**src/rtl/clock_pkg.sv**
```systemverilog
// Shared types and constants for the stopwatch front panel: FSM states,
// BCD digit limits and the mm:ss increment helper.
package clock_pkg;

   typedef enum logic [1:0] {
      IDLE  = 2'd0,
      RUN   = 2'd1,
      PAUSE = 2'd2,
      LAP   = 2'd3
   } sw_state_t;

   localparam int          DIGIT_W      = 4;
   localparam logic [3:0]  SEC_TENS_MAX = 4'd5;
   localparam logic [3:0]  DIGIT_MAX    = 4'd9;
   localparam logic [15:0] WRAP_VAL     = 16'h5959;

   // Advance a {min_tens, min_ones, sec_tens, sec_ones} word by one second,
   // rolling 59:59 over to 00:00.
   function automatic logic [15:0] bcd_inc(input logic [15:0] t);
      logic [DIGIT_W-1:0] so;
      logic [DIGIT_W-1:0] st;
      logic [DIGIT_W-1:0] mo;
      logic [DIGIT_W-1:0] mt;
      so = t[3:0];
      st = t[7:4];
      mo = t[11:8];
      mt = t[15:12];
      if (so != DIGIT_MAX) begin
         so = so + 4'd1;
      end else begin
         so = 4'd0;
         if (st != SEC_TENS_MAX) begin
            st = st + 4'd1;
         end else begin
            st = 4'd0;
            if (mo != DIGIT_MAX) begin
               mo = mo + 4'd1;
            end else begin
               mo = 4'd0;
               if (mt != SEC_TENS_MAX) begin
                  mt = mt + 4'd1;
               end else begin
                  mt = 4'd0;
               end
            end
         end
      end
      return {mt, mo, st, so};
   endfunction

endpackage

```
**src/rtl/stopwatch_ctrl_if.sv**
```systemverilog
// Button pulses in, display word and status pulses out.
interface stopwatch_ctrl_if;
   logic        start_stop;
   logic        lap;
   logic        clear;
   logic [15:0] disp_bcd;
   logic        running;
   logic        lap_active;
   logic        sec_tick;
   logic        wrap;

   modport master (
      output start_stop, lap, clear,
      input  disp_bcd, running, lap_active, sec_tick, wrap
   );

   modport slave (
      input  start_stop, lap, clear,
      output disp_bcd, running, lap_active, sec_tick, wrap
   );
endinterface

```
**src/rtl/tick_prescaler.sv**
```systemverilog
// Divides clk down to a one-cycle tick every TICK_DIV enabled cycles.
// The count holds while en is low so a paused second keeps its progress.
module tick_prescaler #(
   parameter int TICK_DIV = 20_000_000
) (
   input  logic clk,
   input  logic rst,
   input  logic en,
   input  logic clr,
   output logic tick
);
   localparam int             CW   = $clog2(TICK_DIV);
   localparam logic [CW-1:0]  TERM = CW'(TICK_DIV - 1);

   logic [CW-1:0] cnt_r;

   assign tick = en && (cnt_r == TERM);

   // Prescale counter: wraps on terminal count, holds when disabled.
   always_ff @(posedge clk) begin
      if (rst) begin
         cnt_r <= '0;
      end else if (clr) begin
         cnt_r <= '0;
      end else if (tick) begin
         cnt_r <= '0;
      end else if (en) begin
         cnt_r <= cnt_r + CW'(1);
      end else begin
         cnt_r <= cnt_r;
      end
   end
endmodule

```
**src/rtl/stopwatch_ctrl.sv**
```systemverilog
// Stopwatch control FSM plus mm:ss BCD counter and lap latch.
// The display shows the lap latch while in LAP, otherwise the live count.
module stopwatch_ctrl
   import clock_pkg::*;
#(
   parameter int TICK_DIV = 20_000_000
) (
   input  logic              clk,
   input  logic              rst,
   stopwatch_ctrl_if.slave   bus
);
   sw_state_t   state_r;
   sw_state_t   next_state_s;
   logic        lap_capture_s;
   logic        clear_cnt_s;
   logic        counting_s;
   logic        tick_s;
   logic [15:0] count_r;
   logic [15:0] lap_r;
   logic        running_r;
   logic        lap_active_r;
   logic        sec_tick_r;
   logic        wrap_r;

   // Counting is decided by the pre-edge state, so a stop pulse on a tick
   // edge still lets that increment through.
   assign counting_s = (state_r == RUN) || (state_r == LAP);

   tick_prescaler #(.TICK_DIV(TICK_DIV)) u_presc (
      .clk  (clk),
      .rst  (rst),
      .en   (counting_s),
      .clr  (clear_cnt_s),
      .tick (tick_s)
   );

   // Next-state and side-effect decode; pulse priority follows state order.
   always_comb begin
      next_state_s  = state_r;
      lap_capture_s = 1'b0;
      clear_cnt_s   = 1'b0;
      case (state_r)
         IDLE: begin
            if (bus.start_stop) begin
               next_state_s = RUN;
            end else begin
               next_state_s = IDLE;
            end
         end
         RUN: begin
            if (bus.start_stop) begin
               next_state_s = PAUSE;
            end else if (bus.lap) begin
               next_state_s  = LAP;
               lap_capture_s = 1'b1;
            end else begin
               next_state_s = RUN;
            end
         end
         LAP: begin
            if (bus.start_stop) begin
               next_state_s = PAUSE;
            end else if (bus.lap) begin
               next_state_s = RUN;
            end else begin
               next_state_s = LAP;
            end
         end
         PAUSE: begin
            if (bus.clear) begin
               next_state_s = IDLE;
               clear_cnt_s  = 1'b1;
            end else if (bus.start_stop) begin
               next_state_s = RUN;
            end else begin
               next_state_s = PAUSE;
            end
         end
         default: begin
            next_state_s = IDLE;
         end
      endcase
   end

   // State register with status flags decoded from the next state.
   always_ff @(posedge clk) begin
      if (rst) begin
         state_r      <= IDLE;
         running_r    <= 1'b0;
         lap_active_r <= 1'b0;
      end else begin
         state_r      <= next_state_s;
         running_r    <= (next_state_s == RUN) || (next_state_s == LAP);
         lap_active_r <= (next_state_s == LAP);
      end
   end

   // Live mm:ss count; clear and tick can never coincide.
   always_ff @(posedge clk) begin
      if (rst) begin
         count_r <= 16'h0000;
      end else if (clear_cnt_s) begin
         count_r <= 16'h0000;
      end else if (tick_s) begin
         count_r <= bcd_inc(count_r);
      end else begin
         count_r <= count_r;
      end
   end

   // Lap latch captures the pre-edge count, excluding a coincident tick.
   always_ff @(posedge clk) begin
      if (rst) begin
         lap_r <= 16'h0000;
      end else if (lap_capture_s) begin
         lap_r <= count_r;
      end else begin
         lap_r <= lap_r;
      end
   end

   // One-cycle status pulses, delayed one cycle after the increment edge.
   always_ff @(posedge clk) begin
      if (rst) begin
         sec_tick_r <= 1'b0;
         wrap_r     <= 1'b0;
      end else begin
         sec_tick_r <= tick_s;
         wrap_r     <= tick_s && (count_r == WRAP_VAL);
      end
   end

   assign bus.disp_bcd   = lap_active_r ? lap_r : count_r;
   assign bus.running    = running_r;
   assign bus.lap_active = lap_active_r;
   assign bus.sec_tick   = sec_tick_r;
   assign bus.wrap       = wrap_r;
endmodule

```
**src/flat_wrapper.sv**
```systemverilog
// flat-port wrapper written by rule: the top's interface ports become plain ports
module stopwatch_ctrl_flat import clock_pkg::*;
#(
   parameter int TICK_DIV = 20_000_000
)
  (clk, rst, bus_start_stop, bus_lap, bus_clear, bus_disp_bcd, bus_running, bus_lap_active, bus_sec_tick, bus_wrap);
  stopwatch_ctrl_if bus_i ();
  input  logic clk;
  input  logic rst;
  input wire logic [$bits(bus_i.start_stop)-1:0] bus_start_stop;
  input wire logic [$bits(bus_i.lap)-1:0] bus_lap;
  input wire logic [$bits(bus_i.clear)-1:0] bus_clear;
  output wire logic [$bits(bus_i.disp_bcd)-1:0] bus_disp_bcd;
  output wire logic [$bits(bus_i.running)-1:0] bus_running;
  output wire logic [$bits(bus_i.lap_active)-1:0] bus_lap_active;
  output wire logic [$bits(bus_i.sec_tick)-1:0] bus_sec_tick;
  output wire logic [$bits(bus_i.wrap)-1:0] bus_wrap;
  assign bus_i.start_stop = bus_start_stop;
  assign bus_i.lap = bus_lap;
  assign bus_i.clear = bus_clear;
  assign bus_disp_bcd = bus_i.disp_bcd;
  assign bus_running = bus_i.running;
  assign bus_lap_active = bus_i.lap_active;
  assign bus_sec_tick = bus_i.sec_tick;
  assign bus_wrap = bus_i.wrap;
  stopwatch_ctrl #(.TICK_DIV(TICK_DIV)) u_core (.clk(clk), .rst(rst), .bus(bus_i));
endmodule
```
**config.mk**
```make
export PLATFORM = ihp-sg13g2
export DESIGN_NAME = stopwatch_ctrl_flat
export DESIGN_NICKNAME = d
export VERILOG_FILES = /design/src/rtl/clock_pkg.sv /design/src/rtl/stopwatch_ctrl_if.sv /design/src/rtl/tick_prescaler.sv /design/src/rtl/stopwatch_ctrl.sv /design/src/flat_wrapper.sv
export SDC_FILE = /design/constraint.sdc
export NUM_CORES = 1
export LEC_CHECK = 0
export BUFFER_PORTS_ARGS = -buffer_cell sg13g2_buf_4
export CORE_MARGIN = 25
export CORE_UTILIZATION = 55
export DETAILED_ROUTE_END_ITERATION = 10
export PLACE_DENSITY_LB_ADDON = 0.12
export SYNTH_ARGS = -nofsm -noshare
export SYNTH_HDL_FRONTEND = slang
export SYNTH_HIERARCHICAL = 1
export SYNTH_SLANG_ARGS = --single-unit
export TNS_END_PERCENT = 5
```
**constraint.sdc**
```tcl
create_clock -name clk -period 4 [get_ports clk]
set_clock_uncertainty 0.2 [all_clocks]
set_input_delay 0.6 -clock clk [delete_from_list [all_inputs] [get_ports clk]]
set_output_delay 0.6 -clock clk [all_outputs]
set_load 0.02 [all_outputs]
```
==> results.sh, run 1 <==
export IMPL_setup_violations=0
export IMPL_ir_drop_v=0.00467
export IMPL_tap_cells=0
export IMPL_synth_area_um2=6060
export IMPL_fillers=529
export IMPL_die_area_um2=24000
export IMPL_dp_cells=456
export IMPL_cts_hold_buf=0
export IMPL_cpMostUsedCell="nor3_2"
export IMPL_numClockSinks=62
export IMPL_synthDistinctLibCells=34
export IMPL_power_density_nw_per_um2=187
export IMPL_cts_buffers=17
export IMPL_viasPerCell=5.70
export IMPL_period_needed_ns=2.38
export IMPL_drt_first_iter_violations=183
export IMPL_critPathMaxFanout=7
export IMPL_die_h_um=155
export IMPL_violations="fanout limit"
export IMPL_path_clk_slew_ns=0.03
export IMPL_port_buffer_count=24
export IMPL_wirelength_mm=9.42
export IMPL_maxCapViolCount=0
export IMPL_crit_path_end_kind="register"
export IMPL_ys_seq_elements=62
export IMPL_rsz0062_at_grt="false"
export IMPL_slew_limit_headroom=0.840
export IMPL_hold_path_class="register to register"
export IMPL_fmax_mhz=419
export IMPL_drv_fanout=1
export IMPL_fin_ws_ns=1.62
export IMPL_first_pass_iters=4
export IMPL_dpl_hpwl_mm=7.14
export IMPL_syn2layout_area_growth_pct=19.3
export IMPL_path_delay_family="simple AND/OR/NAND/NOR gates"
export IMPL_insertion_delay_ns=0.33
export IMPL_root_buffer="buf_4"
export IMPL_synth_warnings=5
export IMPL_cp_slowest_cell="nand4_1"
export IMPL_grt_start_max_net_pins=17
export IMPL_timing_critical_path_from="u_core/u_presc/cnt_r[0]"
export IMPL_core_area_um2=10600
export IMPL_leakagePower_nw=248
export IMPL_slew_violations=0
export IMPL_syn_avg_cell_area_um2=16.4
export IMPL_nets=480
export IMPL_cts_resized=0
export IMPL_diodes=0
export IMPL_htree_levels=4
export IMPL_finalCritPeriodShare=0.596
export IMPL_final_area_um2=7220
export IMPL_seq_area_frac_synth=0.501
export IMPL_hp_start="u_core/lap_r[1]"
export IMPL_num_rows=27
export IMPL_final_hold_viol_count=0
export IMPL_io_pins=25
export IMPL_preCtsSetupSlack_ns=1.65
export IMPL_tns_ns=0
export IMPL_max_clock_path_buffers=2
export IMPL_cts_tree="done"
export IMPL_gp_congestion=0.488
export IMPL_grt_pass1_vias=2661
export IMPL_crit_buf_inv=0
export IMPL_start_util=0.570
export IMPL_vias=2709
export IMPL_status="finished, violations left"
export IMPL_stdcell_count=475
export IMPL_grt_pass1_wl_mm=15.7
export IMPL_cp_arrival_ns=2.39
export IMPL_crit_type="register to register"
export IMPL_antenna_found_initial=0
export IMPL_r2r_start="u_core/u_presc/cnt_r[0]"
export IMPL_hold_worst_slack_ns=0.0998
export IMPL_fp_dieW_um=155
export IMPL_drtAntennaViolNets=0
export IMPL_tightest_slew_ns=0.401
export IMPL_cp_slowest_stage_delay_ns=0.32
export IMPL_grt_total_usage=0.0568
export IMPL_wl_per_cell_um=19.8
export IMPL_path_cells="and4_1 -> nand3_1 -> nor3_2 -> nand2_2 -> nor4_2 -> nand4_1 -> nor3_2 -> mux2_1"
export IMPL_cts_setup_buffers=0
export IMPL_drc=0
export IMPL_globalRouteOverflowTotal=0
export IMPL_required_ns=4.01
export IMPL_syn_inst=369
export IMPL_drive_above_1_share=0.101
export IMPL_crit_path_start_kind="register"
export IMPL_dpl_cell_area_um2=6820
==> path summary, 6_finish.rpt <==
check | end | slack [ns] | cells past startpoint
worst max-delay path | u_core/count_r[15] | 1.62 | 8
worst min-delay path | u_core/lap_r[1] | 0.1 | 2
worst max register to register | u_core/count_r[15] | 1.62 | 8
worst min register to register | u_core/lap_r[1] | 0.1 | 2
==> per-layer routing <==
| layer | up-vias | part of all wire | wire length (um) | track usage |
|---|---|---|---|---|
| Metal2 | 1177 | 0.58 | 5420 | 0.153 |
| Metal1 | 1491 | - | - | - |
| Metal4 | 0 | 0.019 | 181 | 0 |
| Metal3 | 41 | 0.41 | 3820 | 0.0825 |
| Metal5 | - | 0 | 0 | 0 |
==> power breakdown <==
| part | switching (mW) | total, mW | internal (mW) |
|---|---|---|---|
| combinational | 0.0213 | 0.0314 | 0.0101 |
| sequential | 0.00330 | 0.847 | 0.844 |
| clock | 0.171 | 0.473 | 0.302 |
| total | 0.195 | 1.35 | 1.16 |
==> flip-flops by register name, indices dropped and copies added, names as in the netlist <==
signal                 flops
u_core/u_presc/cnt_r      25
u_core/state_r             1
u_core/bus.wrap            1
u_core/bus.lap_active      1
u_core/bus.sec_tick        1
u_core/bus.running         1
u_core/count_r            16
u_core/lap_r              16
==> cells by family after synthesis <==
family | share of synthesized area
AO/OA/AOI/OAI | 0.119
multiplexers | 0.0362
other | 0.00240
XOR/XNOR | 0.0383
flip-flops | 0.501
buffers and inverters | 0.0467
AND/OR/NAND/NOR | 0.255
==> placed cells by master (no fill, tap or decap), types with 11 or more instances in the layout <==
| cell | n |
|---|---|
| a221oi_1 | 11 |
| mux2_1 | 11 |
| nor3_1 | 12 |
| inv_1 | 17 |
| a21oi_1 | 32 |
| nand4_1 | 11 |
| tiehi | 62 |
| nor2_1 | 23 |
| o21ai_1 | 29 |
| buf_4 | 25 |
| nand3_1 | 16 |
| buf_1 | 25 |
| buf_8 | 16 |
| or3_1 | 14 |
| dfrbpq_1 | 62 |
| nand2_1 | 51 |
==> synth_stat cells (all sizes together) <==
cell    number  share of area
tiehi        2         0.0024
or4          1         0.0024
nand2       52          0.063
nand2b       8          0.012
nand3b       4         0.0084
nand4       11          0.020
dfrbpq      62           0.50
nand3       16          0.024
a221oi      11          0.026
or3         14          0.029
nor2b        7          0.010
xnor2        8          0.019
and3         5          0.010
nor4         4          0.011
buf         22          0.033
or2          2         0.0030
a21oi       32          0.048
a22oi        1         0.0018
inv         15          0.013
and2         3         0.0045
nor2        24          0.029
and4         2         0.0048
xor2         8          0.019
nor3        14          0.023
mux2        12          0.036
o21ai       29          0.043
==> tightest hold or removal path, cell delays in order (launching register included) <==
cell and delay [ns]:
dfrbpq_1 0.18, nand2_1 0.04, a21oi_1 0.05
==> metrics by stage <==
stage / util / total power, mW
after CTS: 0.680 / 1.36
after global placement: 0.642 / 0.886
after global routing: 0.680 / 1.40
final: 0.680 / 1.35
after detailed placement: 0.642 / 0.886
after floorplan: - / 0.876
==> final cells by class <==
type	count	area, um^2	area share
tie cells	62	450	0.0623
clock inverters	2	10.9	0.00151
clock buffers	17	392	0.0542
multi-input cells	268	2720	0.377
flip-flops and latches	62	3040	0.420
inverters	15	81.6	0.0113
repair buffers	49	530	0.0733
(Power assumes the default switching activity.)
==> run 2, diff against run 1 <==
--- a/config.mk
+++ b/config.mk
@@ -7,7 +7,7 @@
 export LEC_CHECK = 0
 export BUFFER_PORTS_ARGS = -buffer_cell sg13g2_buf_4
 export CORE_MARGIN = 25
-export CORE_UTILIZATION = 55
+export CORE_UTILIZATION = 54
 export DETAILED_ROUTE_END_ITERATION = 10
 export PLACE_DENSITY_LB_ADDON = 0.12
 export SYNTH_ARGS = -nofsm -noshare
==> constraint.sdc (replaced) <==
create_clock -name clk -period 2.12 [get_ports clk]
set_clock_uncertainty 0.2 [all_clocks]
set_input_delay 0.318 -clock clk [delete_from_list [all_inputs] [get_ports clk]]
set_output_delay 0.318 -clock clk [all_outputs]
set_load 0.02 [all_outputs]
==> run 2 against run 1 <==
Net effect:
- the run still ends with fanout limit unresolved
- final area rose by 3.0%
- cell count rose by 5.3%
- sequential share of layout area fell by 1.2 points
- utilization rose by 1.4 points
- wire length rose by 5.2%
- worst setup slack got worse by 1.4 ns
- maximum frequency rose by 27%
- via count rose by 3.9%
- largest power group unchanged
==> results.sh, run 2 (synthesized netlist as in run 1, its figures left out) <==
export IMPL_power_frac_seq=0.604
export IMPL_fmax_mhz=531
export IMPL_grt_start_max_net_pins=17
export IMPL_total_power_mw=2.65
export IMPL_path_clk_slew_ns=0.03
export IMPL_vias=2814
export IMPL_num_rows=27
export IMPL_globalRouteOverflowTotal=0
export IMPL_antenna_found_initial=0
export IMPL_port_buffer_count=24
export IMPL_grt_pass1_vias=2721
export IMPL_rsz0062_at_grt="false"
export IMPL_fin_util=0.694
export IMPL_p_switching_mw=0.393
export IMPL_violations="fanout limit"
export IMPL_largest_register="u_core/u_presc/cnt_r"
export IMPL_status="finished, violations left"
export IMPL_cp_slowest_stage_delay_ns=0.23
export IMPL_setup_violations=0
export IMPL_drive_above_1_share=0.104
export IMPL_path_delay_family="simple AND/OR/NAND/NOR gates"
export IMPL_largest_reg_flops=25
export IMPL_gp_congestion=0.491
export IMPL_p_int_mw=2.25
export IMPL_wirelength_mm=9.91
export IMPL_maxCapViolCount=0
export IMPL_power_share_switching=0.148
export IMPL_cp_slowest_cell="dfrbpq_1"
export IMPL_max_clock_path_buffers=2
export IMPL_slew_violations=0
export IMPL_crit_path_start_kind="register"
export IMPL_clockPowerShare=0.372
export IMPL_hold_path_class="input pin to register"
export IMPL_r2r_cells=9
export IMPL_viasPerCell=5.63
export IMPL_tightest_slew_ns=0.485
export IMPL_hold_depth=4
export IMPL_wl_per_cell_um=19.8
export IMPL_largest_registers="u_core/u_presc/cnt_r: 25 flops, u_core/count_r: 16 flops, u_core/lap_r: 16 flops"
export IMPL_die_area_um2=24300
export IMPL_drc=0
export IMPL_required_ns=2.13
export IMPL_leakagePower_nw=240
export IMPL_drv_fanout=1
export IMPL_root_buffer="buf_4"
export IMPL_crit_buf_inv=1
export IMPL_critPathMaxFanout=7
export IMPL_grt_total_usage=0.0591
export IMPL_grt_pass1_wl_mm=16.4
export IMPL_dpl_hpwl_mm=7.51
export IMPL_start_util=0.565
export IMPL_first_pass_iters=4
export IMPL_numClockSinks=62
export IMPL_slew_limit_headroom=0.806
export IMPL_htree_levels=4
export IMPL_core_area_um2=10700
export IMPL_drtAntennaViolNets=0
export IMPL_fp_dieW_um=156
export IMPL_die_h_um=156
export IMPL_power_density_nw_per_um2=356
export IMPL_syn2layout_area_growth_pct=22.8
export IMPL_cts_buffers=17
export IMPL_nets=492
export IMPL_path_cells="nor4_2 -> nand4_1 -> nor3_2 -> nand2_2 -> nor4_2 -> nand4_1 -> buf_2 -> nor3_2 -> mux2_1"
export IMPL_final_area_um2=7440
export IMPL_io_pins=25
export IMPL_crit_type="register to register"
export IMPL_insertion_delay_ns=0.33
export IMPL_period_needed_ns=1.88
export IMPL_mostFrequentLayoutCells="tiehi (62), dfrbpq_1 (61), nand2_1 (51)"
export IMPL_pwr_share_comb=0.024
export IMPL_diodes=0
export IMPL_final_hold_viol_count=0
export IMPL_finalCritPeriodShare=0.888
export IMPL_tap_cells=0
export IMPL_path_depth=9
export IMPL_hold_worst_slack_ns=0.0688
export IMPL_layout_commonest_cell="tiehi"
export IMPL_drt_first_iter_violations=177
export IMPL_dpl_cell_area_um2=6890
export IMPL_cp_arrival_ns=1.89
export IMPL_ir_drop_v=0.00522
export IMPL_crit_path_end_kind="register"
export IMPL_cts_tree="done"
==> run 2: changes by cell type in the layout (fill, tap and decap cells not counted) <==
cell	delta
buf_1	+19
buf_2	+3
dlygate4sd3_1	+3
dfrbpq_1	-1
dfrbpq_2	+1
==> run 2: path summary, 6_finish.rpt <==
path / from / end / slack (ns)
setup / recovery: u_core/u_presc/cnt_r[9] / u_core/count_r[15] / 0.24
hold reg to reg: u_core/lap_r[12] / u_core/lap_r[12] / 0.10
setup reg to reg: u_core/u_presc/cnt_r[9] / u_core/count_r[15] / 0.24
hold / removal: bus_clear / u_core/state_r[1] / 0.07
==> run 2: power groups by stage <==
stage	Clock (mW)	Combinational [mW]	Sequential [mW]
after floorplan	0	0.0390	1.61
after global placement	0	0.0582	1.61
after detailed placement	0	0.0587	1.61
after CTS	1.00	0.0626	1.60
after global routing	1.06	0.0732	1.60
final	0.984	0.0641	1.60
==> run 2: final cells by class <==
type	count	area, um^2
clock buffers	30	486
inverters	15	81.6
multi-input cells	268	2720
repair buffers	61	650
clock inverters	2	10.9
flip-flops and latches	62	3040
tie cells	62	450
fillers	539	3290
==> run 2: what timing repair did <==
action | in CTS | in global routing
setup buffers | 0 | 1
endpoints found under the hold margin | 3 | 0
setup endpoints to repair | 0 | 2
hold buffers | 3 | 0
resized for setup | 0 | 0
==> run 2: tightest hold or removal path, delay by kind of cell <==
kind	cells	cell delay, ns
compound gates	2	0.14
buf+inv	1	0.07
simple gates	1	0.04
==> run 2: metal layers <==
metal / global-route usage / wire, um
Metal3: 0.0840 / 4050
Metal5: 0 / 0
Metal4: 0 / 189
Metal2: 0.162 / 5670
==> run 2: per-stage QoR <==
step | cells | TNS [ns] | worst slack, ns
after global routing | 500 | 0 | 0.0814
after CTS | 499 | 0 | 0.162
after global placement | 464 | 0 | 0.218
after floorplan | 429 | -0.114 | -0.0692
after detailed placement | 464 | 0 | 0.174
final | 500 | 0 | 0.238
==> run 3, diff against run 2 <==
--- a/config.mk
+++ b/config.mk
@@ -7,9 +7,11 @@
 export LEC_CHECK = 0
 export BUFFER_PORTS_ARGS = -buffer_cell sg13g2_buf_4
 export CORE_MARGIN = 25
-export CORE_UTILIZATION = 54
+export CORE_UTILIZATION = 25
 export DETAILED_ROUTE_END_ITERATION = 10
+export MAX_ROUTING_LAYER = Metal4
 export PLACE_DENSITY_LB_ADDON = 0.12
+export SETUP_SLACK_MARGIN = 0.02
 export SYNTH_ARGS = -nofsm -noshare
 export SYNTH_HDL_FRONTEND = slang
 export SYNTH_HIERARCHICAL = 1
==> run 3 against run 2 <==
Net effect:
- the flow still finishes with violations (fanout limit)
- critical path depth is 1 higher
- clock power is 69% higher
- sequential share of layout area fell by 1.9 points
- highest routed layer unchanged
==> results.sh, run 3 (synthesized netlist as in run 1, its figures left out) <==
export IMPL_max_clock_path_buffers=2
export IMPL_diodes=0
export IMPL_slew_limit_headroom=0.797
export IMPL_violations="fanout limit"
export IMPL_mostFrequentLayoutCells="tiehi (62), dfrbpq_1 (61), nand2_1 (51)"
export IMPL_maxCapViolCount=0
export IMPL_finalCritPeriodShare=0.916
export IMPL_drt_metal2_wl_mm=6.49
export IMPL_grt_pass1_wl_mm=18.0
export IMPL_tns_ns=0
export IMPL_wl_per_cell_um=22.4
export IMPL_tap_cells=0
export IMPL_leakagePower_nw=1010
export IMPL_hold_depth=3
export IMPL_drv_fanout=1
export IMPL_r2r_cells=10
export IMPL_cp_arrival_ns=1.91
export IMPL_dr_wl_metal4_um=19
export IMPL_drt_first_iter_violations=95
export IMPL_antenna_found_initial=0
export IMPL_syn2layout_area_growth_pct=28.8
export IMPL_numClockSinks=62
export IMPL_path_clk_slew_ns=0.03
export IMPL_setup_violations=0
export IMPL_cpMostUsedCell="buf_1"
export IMPL_hold_end="u_core/bus.running"
export IMPL_nets=494
export IMPL_preCtsSetupSlack_ns=0.151
export IMPL_grt_total_usage=0.0530
export IMPL_crit_type="register to register"
export IMPL_status="finished, violations left"
export IMPL_grt_start_max_net_pins=17
export IMPL_largest_registers="u_core/u_presc/cnt_r: 25 flops, u_core/count_r: 16 flops, u_core/lap_r: 16 flops"
export IMPL_start_util=0.258
export IMPL_viasPerCell=5.48
export IMPL_root_buffer="buf_8"
export IMPL_drive_above_1_share=0.102
export IMPL_ir_drop_v=0.00386
export IMPL_r2r_start="u_core/u_presc/cnt_r[4]"
export IMPL_die_area_um2=42300
export IMPL_die_h_um=206
export IMPL_largest_register="u_core/u_presc/cnt_r"
export IMPL_path_depth=10
export IMPL_gp_congestion=0.592
export IMPL_first_pass_iters=4
export IMPL_cts_buffers=17
export IMPL_io_pins=25
export IMPL_dpl_hpwl_mm=8.35
export IMPL_hold_path_class="input pin to register"
export IMPL_hp_start="bus_start_stop"
export IMPL_required_ns=2.09
export IMPL_tightest_slew_ns=0.510
export IMPL_cp_slowest_stage_delay_ns=0.22
export IMPL_largest_reg_flops=25
export IMPL_fin_ws_ns=0.179
export IMPL_r2r_end="u_core/count_r[9]"
export IMPL_metal3_length_mm=4.76
export IMPL_port_buffer_count=24
export IMPL_fp_dieW_um=206
export IMPL_globalRoutemetal3Util=0.0608
export IMPL_slew_violations=0
export IMPL_vias=2751
export IMPL_grt_util_metal4=0
export IMPL_power_density_nw_per_um2=426
export IMPL_busiest_layer="Metal2"
export IMPL_crit_path_end_kind="register"
export IMPL_fin_util=0.333
export IMPL_metal2_usage=0.0959
export IMPL_period_needed_ns=1.94
export IMPL_drtAntennaViolNets=0
export IMPL_grt_pass1_vias=2844
export IMPL_final_hold_viol_count=0
export IMPL_fmax_mhz=515
export IMPL_crit_buf_inv=2
export IMPL_cts_tree="done"
export IMPL_cts_resized=0
export IMPL_wirelength_mm=11.3
export IMPL_globalRouteOverflowTotal=0
export IMPL_insertion_delay_ns=0.30
export IMPL_critPathMaxFanout=6
export IMPL_r2r_slack_ns=0.18
export IMPL_crit_path_start_kind="register"
export IMPL_cp_slowest_cell="dfrbpq_1"
export IMPL_path_cells="and4_1 -> nand3_1 -> nor3_2 -> nand2_2 -> nor4_2 -> buf_1 -> buf_1 -> nand2_1 -> or3_1 -> a21oi_1"
export IMPL_total_power_mw=3.32
export IMPL_num_rows=40
export IMPL_htree_levels=4
export IMPL_layout_commonest_cell="tiehi"
export IMPL_drc=0
export IMPL_core_area_um2=23400
export IMPL_path_delay_family="simple AND/OR/NAND/NOR gates"
[run 3: cell type report]
class	instances	area, um^2
inverters	15	81.6
tie cells	62	450
fillers	1549	15600
clock buffers	30	844
repair buffers	63	653
clock inverters	2	10.9
flip-flops and latches	62	3040
multi-input cells	268	2720
[run 3: metrics by stage]
stage          hold slack (ns)  cell area, um^2  instances
2_1_floorplan           0.0731             6500        429
3_3_place_gp            0.0804             6890        465
3_5_place_dp            0.0892             6890        465
4_1_cts                 0.0107             7780        499
5_1_grt                 0.0240             7800        502
6_report                0.0224             7800        502
[run 3: power breakdown]
part / internal (mW) / switching [mW] / total [mW]
clock network: 1.20 / 0.458 / 1.66
registers: 1.59 / 0.00703 / 1.60
logic: 0.0218 / 0.0428 / 0.0647
total: 2.82 / 0.508 / 3.32
[run 3: per-layer routing]
metal,up-vias,part of all wire
Metal1,1538,-
Metal2,1207,0.58
Metal3,6,0.42
Metal4,0,0.0017
Metal5,-,0
[run 3: worst reg2reg max path, stage by stage (launching register included)]
cell	delay, ns
dfrbpq_1	0.22
and4_1	0.21
nand3_1	0.14
nor3_2	0.15
nand2_2	0.10
nor4_2	0.17
buf_1	0.15
buf_1	0.14
nand2_1	0.12
or3_1	0.16
a21oi_1	0.07
[run 3: what timing repair did]
action | in CTS | in global routing
endpoints found under the hold margin | 5 | 0
hold buffers | 2 | 0
setup buffers | 0 | 3
endpoints found under the setup margin | 0 | 2
[run 3: how the worst max path moves through the flow]
stage	start	end
finish	u_core/u_presc/cnt_r[4]	u_core/count_r[9]
global route	u_core/u_presc/cnt_r[4]	u_core/count_r[9]
CTS	u_core/u_presc/cnt_r[9]	u_core/count_r[11]
detailed placement	u_core/u_presc/cnt_r[9]	u_core/count_r[11]
global placement	u_core/u_presc/cnt_r[9]	u_core/count_r[11]
floorplan	u_core/bus.running	u_core/count_r[15]
